### src/rtl/ram_access_arbiter.sv
// Two-port round-robin arbiter that sequences single accesses to the 256x8 RAM
// array: drives MAR_BUS and the write strobe, and captures the assembled read word.
module ram_access_arbiter #(
  parameter int ADDR_W    = 8,
  parameter int DATA_W    = 8,
  parameter int READ_WAIT = 1
) (
  input  logic              clk,
  input  logic              rst_n,
  input  logic              req0,
  input  logic              we0,
  input  logic [ADDR_W-1:0] addr0,
  input  logic [DATA_W-1:0] wdata0,
  output logic              ack0,
  input  logic              req1,
  input  logic              we1,
  input  logic [ADDR_W-1:0] addr1,
  input  logic [DATA_W-1:0] wdata1,
  output logic              ack1,
  output logic [DATA_W-1:0] rdata,
  output logic [ADDR_W-1:0] mar_bus,
  output logic              ram_we,
  output logic [DATA_W-1:0] ram_wdata,
  input  logic [DATA_W-1:0] ram_rdata,
  output logic              busy
);

  // READ_WAIT is limited to 1..15, so four bits cover the settle counter.
  localparam int CNT_W = 4;
  localparam logic [CNT_W-1:0] WAIT_INIT = CNT_W'(READ_WAIT);
  localparam logic [CNT_W-1:0] CNT_ONE   = CNT_W'(1);

  typedef enum logic [1:0] {
    S_IDLE   = 2'd0,
    S_LOAD   = 2'd1,
    S_ACCESS = 2'd2,
    S_DONE   = 2'd3
  } state_t;

  state_t            state_reg;
  state_t            state_next;
  logic [CNT_W-1:0]  cnt_reg;
  logic              grant_port_reg;
  logic              we_reg;
  logic              last_grant_reg;
  logic [ADDR_W-1:0] mar_bus_reg;
  logic [DATA_W-1:0] ram_wdata_reg;
  logic [DATA_W-1:0] rdata_reg;

  logic              grant_valid;
  logic              grant_port;
  logic              access_last;
  logic              capture;

  // Round-robin: on contention the port that was not served last wins.
  always_comb begin
    grant_valid = req0 | req1;
    grant_port  = 1'b0;
    if (req0 && req1) begin
      grant_port = ~last_grant_reg;
    end else if (req1) begin
      grant_port = 1'b1;
    end
  end

  assign access_last = (state_reg == S_ACCESS) && (cnt_reg == CNT_ONE);
  assign capture     = access_last && !we_reg;

  // State register
  always_ff @(posedge clk or negedge rst_n) begin
    if (!rst_n) begin
      state_reg <= S_IDLE;
    end else begin
      state_reg <= state_next;
    end
  end

  // Next-state logic
  always_comb begin
    state_next = state_reg;
    case (state_reg)
      S_IDLE:   if (grant_valid) state_next = S_LOAD;
      S_LOAD:   state_next = S_ACCESS;
      S_ACCESS: if (cnt_reg == CNT_ONE) state_next = S_DONE;
      S_DONE:   state_next = S_IDLE;
      default:  state_next = S_IDLE;
    endcase
  end

  // Output logic
  always_comb begin
    ack0   = 1'b0;
    ack1   = 1'b0;
    ram_we = 1'b0;
    busy   = (state_reg != S_IDLE);
    if (state_reg == S_DONE) begin
      ack0 = ~grant_port_reg;
      ack1 = grant_port_reg;
    end
    // The counter still holds its load value only in the first ACCESS cycle.
    if ((state_reg == S_ACCESS) && we_reg && (cnt_reg == WAIT_INIT)) begin
      ram_we = 1'b1;
    end
  end

  // Winner's request is latched at grant; later input changes are ignored.
  always_ff @(posedge clk or negedge rst_n) begin
    if (!rst_n) begin
      mar_bus_reg    <= '0;
      ram_wdata_reg  <= '0;
      we_reg         <= 1'b0;
      grant_port_reg <= 1'b0;
    end else if ((state_reg == S_IDLE) && grant_valid) begin
      grant_port_reg <= grant_port;
      if (grant_port) begin
        mar_bus_reg   <= addr1;
        ram_wdata_reg <= wdata1;
        we_reg        <= we1;
      end else begin
        mar_bus_reg   <= addr0;
        ram_wdata_reg <= wdata0;
        we_reg        <= we0;
      end
    end
  end

  always_ff @(posedge clk or negedge rst_n) begin
    if (!rst_n) begin
      cnt_reg <= '0;
    end else if (state_reg == S_LOAD) begin
      cnt_reg <= WAIT_INIT;
    end else if (state_reg == S_ACCESS) begin
      cnt_reg <= cnt_reg - CNT_ONE;
    end
  end

  // Starts at 1 so port 0 wins the first contention after reset.
  always_ff @(posedge clk or negedge rst_n) begin
    if (!rst_n) begin
      last_grant_reg <= 1'b1;
    end else if (state_reg == S_DONE) begin
      last_grant_reg <= grant_port_reg;
    end
  end

  always_ff @(posedge clk or negedge rst_n) begin
    if (!rst_n) begin
      rdata_reg <= '0;
    end else if (capture) begin
      rdata_reg <= ram_rdata;
    end
  end

  assign rdata     = rdata_reg;
  assign mar_bus   = mar_bus_reg;
  assign ram_wdata = ram_wdata_reg;

endmodule

### config.mk
export PLATFORM = asap7
export DESIGN_NAME = ram_access_arbiter
export DESIGN_NICKNAME = d
export VERILOG_FILES = /design/src/rtl/ram_access_arbiter.sv
export SDC_FILE = /design/constraint.sdc
export NUM_CORES = 1
export LEC_CHECK = 0
export BUFFER_PORTS_ARGS = -buffer_cell BUFx2_ASAP7_75t_R
export CORE_AREA = 1 1 6.1 11.3
export CORNER = TC
export CTS_CLUSTER_SIZE = 20
export DETAILED_ROUTE_END_ITERATION = 16
export DIE_AREA = 0 0 7.1 12.3
export HOLD_SLACK_MARGIN = 6.0
export PLACE_DENSITY = 0.95
export SLEW_MARGIN = 20
export SYNTH_ARGS = -nofsm -noshare
export SYNTH_HDL_FRONTEND = slang
export SYNTH_SLANG_ARGS = --single-unit
### constraint.sdc
# times in ps, capacitances in fF
create_clock -name clk -period 626 [get_ports clk]
set_input_delay 62.6 -clock clk [delete_from_list [all_inputs] [get_ports clk]]
set_output_delay 62.6 -clock clk [all_outputs]
set_load 0.5 [all_outputs]
==> impl_metrics.toml, run 1 <==
[run_status]
outcome = "completed"

[cts]
clk_latency_ps = 53
tritoncts = "built"
clock_path_buffers = 2
cts_buffers = 5
postCtsSetupBuffers = 0
clkSlewWorstSetupHoldPaths_ps = 31
root_buffer = "BUFx2"
cts_max_level = 2
hold_buffers = 0
cts_resized = 0
cts.sinks = 33

[grt]
grt_max_degree = 37
grt_first_pass_wirelength_um = 857
grt_pass1_vias = 2054
overflow = 0
grt_usage = 0.07762

[place]
dp_cells = 346
routabilityCongestion = 0.5094
numPortBuffers = 73
place_ws_ps = 296.5
hpwl_um = 426.5

[sta]
fin_crit_sh = 0.6033
fin_crit_ps = 377.6
fin_ws_ps = 248.4
fin_tns_setup_ps = 0
rsz0062_at_grt = "false"
tightest_slew_ps = 219.2
fmax_mhz = 2648
slew_headroom = 0.3150
clock_skew_ps = 5.128
setup_violations = 0
slew_viol_final = 0
hold_violations = 0

[pwr]
combPwrFrac = 0.451
irDropWorstVdd_uv = 3443
pwr-share-clk = 0.129
power.switching_mw = 0.1344
fin_total_pwr_mw = 0.3430
power.internal_mw = 0.2085
pwr-share-seq = 0.420
power_leakage_nw = 21.19
power_density_nw_per_um2 = 9778
swShare = 0.3920

[setup_path]
rr_endpoint = "mar_bus[0]"
rr_worst_depth = 4
critPathLaunchType = "flop"
cp.arrival_ps = 315
path_buf_inv = 3
setup.worst_path.class = "reg2out"
crit_path_top_delay_cell = "DFFASRHQNx1"
crit_fanout = 10
reg2reg_from = "state_reg[0]"
endpoint = "ram_we"
crit_chain = "INVx8 -> AND5x2 -> INVx1 -> NOR2x1 -> BUFx2"
end_kind = "primary output"
max_stage_delay_ps = 112
reg2reg_slack_ps = 283
cp.required_ps = 563
crit_start = "state_reg[1]"
crit_cells = 5
critPathTopFamily = "flip-flops"

[die]
rows = 37
io_pins = 74
die_area_um2 = 87.33
coreArea_um2 = 50.17
die_h_um = 12.30
initial_utilization = 0.5429
chipWidth_um = 7.100

[synthesis]
avgSynthCellArea_um2 = 0.1522
ys_ff_latch = 33
yosys_warnings = 1
synthArstFlopShare = 1.000
seq_area_frac_synth = 0.4593
synth.distinct_cells = 29
synth_flop_cell = "DFFASRHQNx1"
syn-instance-count = 179
syn-cell-area_um2 = 27.24

[routing]
first_pass_iters = 3
drc_errors = 0
ant_nets = 0
wl_per_cell_um = 1.472
drt_first_iter_violations = 47
vias_per_cell = 5.562
vias = 1969
routed_wl_um = 521

[layout]
layout.cells.most_common_list = "BUFx2, INVx1, DFFASRHQNx1, TIEHIx1, AOI21x1"
nets = 325
finalNonFillerCells = 354
area_delta_synth_final_pct = 28.80
drive_above_1_share = 0.3571
n_antenna_cell = 0
final_common_cell = "BUFx2"

[hold_path]
min_path_type = "in2async"

[job]
cap_viol_max_count = 0
==> layer usage <==
| layer | routed length, um | vias to the layer above | track usage |
|---|---|---|---|
| M1 | - | 752 | - |
| M2 | 140 | 1040 | 0.1228 |
| M3 | 277 | 127 | 0.1650 |
| M4 | 55 | 50 | 0.03657 |
| M5 | 48 | 0 | 0.05550 |
| M6 | 0 | 0 | 0 |
| M7 | 0 | - | 0 |
==> power by group through the flow <==
| stage | registers, mW | clock network, mW | logic (mW) |
|---|---|---|---|
| 2_1_floorplan | 0.130 | 0 | 0.149 |
| 3_3_place_gp | 0.145 | 0 | 0.153 |
| 3_5_place_dp | 0.146 | 0 | 0.156 |
| 4_1_cts | 0.144 | 0.0444 | 0.156 |
| 5_1_grt | 0.146 | 0.0466 | 0.165 |
| 6_report | 0.144 | 0.0442 | 0.155 |
==> Yosys cell counts, drive strengths merged, types with 2 or more instances <==
master | instances | area share
AND2 | 2 | 0.0086
AND3 | 3 | 0.0096
AO21 | 11 | 0.040
AO32 | 3 | 0.013
AOI21 | 25 | 0.11
AOI22 | 17 | 0.091
BUF | 12 | 0.070
DFFASRHQN | 33 | 0.46
INV | 35 | 0.060
NAND2 | 21 | 0.070
NOR2 | 3 | 0.0096
OA21 | 3 | 0.011
OR3 | 4 | 0.013
==> worst min path at each step <==
stage                            start             end  slack, ps  cells past startpoint
after floorplan                  rst_n  last_grant_reg         36                      0
after global placement    ram_wdata[4]    ram_wdata[4]         57                      1
after detailed placement  ram_wdata[0]    ram_wdata[0]         57                      1
after CTS                    wdata0[2]    ram_wdata[2]         27                      3
after global routing               we0          we_reg         23                      3
final                            rst_n  grant_port_reg         27                      1
==> layout make-up <==
class                   count  area, um2
multi-input cells          98      11.15
flip-flops and latches     33      12.51
clock buffers               7     0.7727
clock inverters             1    0.08748
inverters                  35      1.633
repair buffers             73      5.322
well taps                  74      2.158
tie cells                  33      1.443
fillers                   274      15.09
==> metrics by stage <==
step,utilization,hold slack (ps),cell area [um2]
2_1_floorplan,-,35.93,28.64
3_3_place_gp,0.6821,57.15,34.22
3_5_place_dp,0.6821,57.07,34.22
4_1_cts,0.6992,26.58,35.08
5_1_grt,0.6992,23.26,35.08
6_report,0.6992,26.79,35.08
==> logic make-up (layout without fill, tap and decap cells) <==
logic type / Yosys count / count (layout) / share of synthesized area
flip-flops: 33 / 33 / 0.4593
other: 1 / 33 / 0.001606
AND/OR/NAND/NOR: 35 / 35 / 0.1247
XOR/XNOR: 2 / 2 / 0.01178
AO/OA/AOI/OAI: 61 / 61 / 0.2730
buffers and inverters: 47 / 116 / 0.1296
Note: power is estimated with default switching activity, not from simulation.
==> inputs of run 2 (changes only) <==
--- a/config.mk
+++ b/config.mk
@@ -6,13 +6,13 @@
 export NUM_CORES = 1
 export LEC_CHECK = 0
 export BUFFER_PORTS_ARGS = -buffer_cell BUFx2_ASAP7_75t_R
-export CORE_AREA = 1 1 6.1 11.3
+export CORE_AREA = 1 1 6.3 11.7
 export CORNER = TC
 export CTS_CLUSTER_SIZE = 20
 export DETAILED_ROUTE_END_ITERATION = 16
-export DIE_AREA = 0 0 7.1 12.3
+export DIE_AREA = 0 0 7.3 12.7
 export HOLD_SLACK_MARGIN = 6.0
-export PLACE_DENSITY = 0.95
+export PLACE_DENSITY = 0.91
 export SLEW_MARGIN = 20
 export SYNTH_ARGS = -nofsm -noshare
 export SYNTH_HDL_FRONTEND = slang
==> constraint.sdc (replaced) <==
# times in ps, capacitances in fF
create_clock -name clk -period 378 [get_ports clk]
set_input_delay 37.8 -clock clk [delete_from_list [all_inputs] [get_ports clk]]
set_output_delay 37.8 -clock clk [all_outputs]
set_load 0.5 [all_outputs]
==> run 2 against run 1 <==
Net effect:
- non-clock buffer count grew 44
- sequential power grew 60%
- utilization shrank 0.21 points
- die area grew 6.2%
- clock skew shrank 0.46 ps
- critical path type unchanged
- highest routed layer unchanged
==> impl_metrics.toml, run 2 (synthesized netlist as in run 1, its figures left out) <==
[layout]
area_delta_synth_final_pct = 41.17
layout.cells.most_common_list = "BUFx2, INVx1, DFFASRHQNx1, TIEHIx1, AOI21x1"
drive_above_1_share = 0.4444
nets = 369
fill_cells = 276
seq_area_um2 = 12.51
final_common_cell = "BUFx2"
finalNonFillerCells = 402
final_area_um2 = 38.45
multi_input_area_um2 = 11.15
n_antenna_cell = 0

[grt]
grt_pass1_vias = 2196
grt_max_degree = 34
grt_usage = 0.07702
overflow = 0
grt_first_pass_wirelength_um = 927

[cts]
cts_max_level = 2
clk_latency_ps = 51
cts.sinks = 33
cts_buffers = 5
postCtsSetupBuffers = 0
clock_path_buffers = 2
root_buffer = "BUFx2"
tritoncts = "built"
cts_resized = 0
clkSlewWorstSetupHoldPaths_ps = 32

[setup_path]
cp.arrival_ps = 310
crit_chain = "INVx8 -> AND5x2 -> INVx1 -> NOR2x1 -> BUFx2"
cp.required_ps = 340
setup.worst_path.class = "reg2out"
critPathTopFamily = "flip-flops"
crit_fanout = 10
max_stage_delay_ps = 113
critPathLaunchType = "flop"
end_kind = "primary output"
crit_path_top_delay_cell = "DFFASRHQNx1"
path_buf_inv = 3

[sta]
tightest_slew_ps = 185.9
fin_crit_sh = 0.9210
fin_crit_ps = 348.1
clock_skew_ps = 4.672
rsz0062_at_grt = "false"
slew_viol_final = 0
fmax_mhz = 2873
hold_violations = 0
fin_tns_setup_ps = 0
fin_ws_ps = 29.88
slew_headroom = 0.4191
setup_violations = 0

[routing]
first_pass_iters = 3
drt_first_iter_violations = 15
drc_errors = 0
vias_per_cell = 5.405
vias = 2173
routed_wl_um = 569
wl_per_cell_um = 1.415
ant_nets = 0

[place]
place_ws_ps = 92.39
dp_cells = 353
placed_cell_area_um2 = 34.60
routabilityCongestion = 0.5321
hpwl_um = 419
numPortBuffers = 73

[die]
die_area_um2 = 92.71
coreArea_um2 = 55.16
io_pins = 74
die_h_um = 12.70
rows = 39
initial_utilization = 0.4938
chipWidth_um = 7.300

[pwr]
power_density_nw_per_um2 = 15640
power_leakage_nw = 24.40
irDropWorstVdd_uv = 7107
fin_total_pwr_mw = 0.6015

[run_status]
outcome = "completed"

[job]
cap_viol_max_count = 0

[hold_path]
min_path_type = "in2async"
-- run 2: repair_timing --
item	in CTS	in global routing
endpoints found under the hold margin	22	7
setup endpoints to repair	0	0
hold buffers	32	9
-- run 2: path summary, 6_finish.rpt --
path	from	endpoint	slack (ps)	cells after the start
max	state_reg[1]	ram_we	30	5
min	rst_n	ram_wdata[5]	6	1
max reg2reg	state_reg[1]	ram_wdata[5]	77	6
min reg2reg	ram_wdata[2]	ram_wdata[2]	57	1
max in group asynchronous	rst_n	last_grant_reg	301	1
min in group clk	addr0[0]	mar_bus[0]	10	3
-- run 2: worst register-to-register path, delay by kind of cell, from the launching register on --
kind            cells  stage delay [ps]
buf+inv             2               69
compound gates      3               75
simple gates        1               28
flops               1              113
-- run 2: area by class of cell --
type,instances,share of cell area
Sequential cell,33,0.3254
Multi-Input combinational cell,98,0.2901
Timing Repair Buffer,117,0.2230
Tap cell,78,0.05916
Inverter,35,0.04247
Tie cell,33,0.03754
Clock buffer,7,0.02010
Clock inverter,1,0.002275
-- run 2: layer usage --
metal / global-route usage / vias up / wire length (um)
M1: - / 840 / -
M2: 0.1460 / 1158 / 179
M3: 0.1607 / 141 / 294
M4: 0.03714 / 34 / 66
M5: 0.03312 / 0 / 28
M6: 0 / 0 / 0
M7: 0 / - / 0
-- run 2: stage by stage --
| step | utilization | hold slack, ps |
|---|---|---|
| 2_1_floorplan | - | 11.13 |
| 3_3_place_gp | 0.6273 | 56.45 |
| 3_5_place_dp | 0.6273 | 57.49 |
| 4_1_cts | 0.6852 | 6.056 |
| 5_1_grt | 0.6971 | 6.250 |
| 6_report | 0.6971 | 6.261 |
-- run 2: power breakdown --
group | switching (mW) | internal (mW)
logic | 0.141 | 0.157
registers | 0.0553 | 0.176
clock network | 0.0357 | 0.0368
total | 0.232 | 0.369
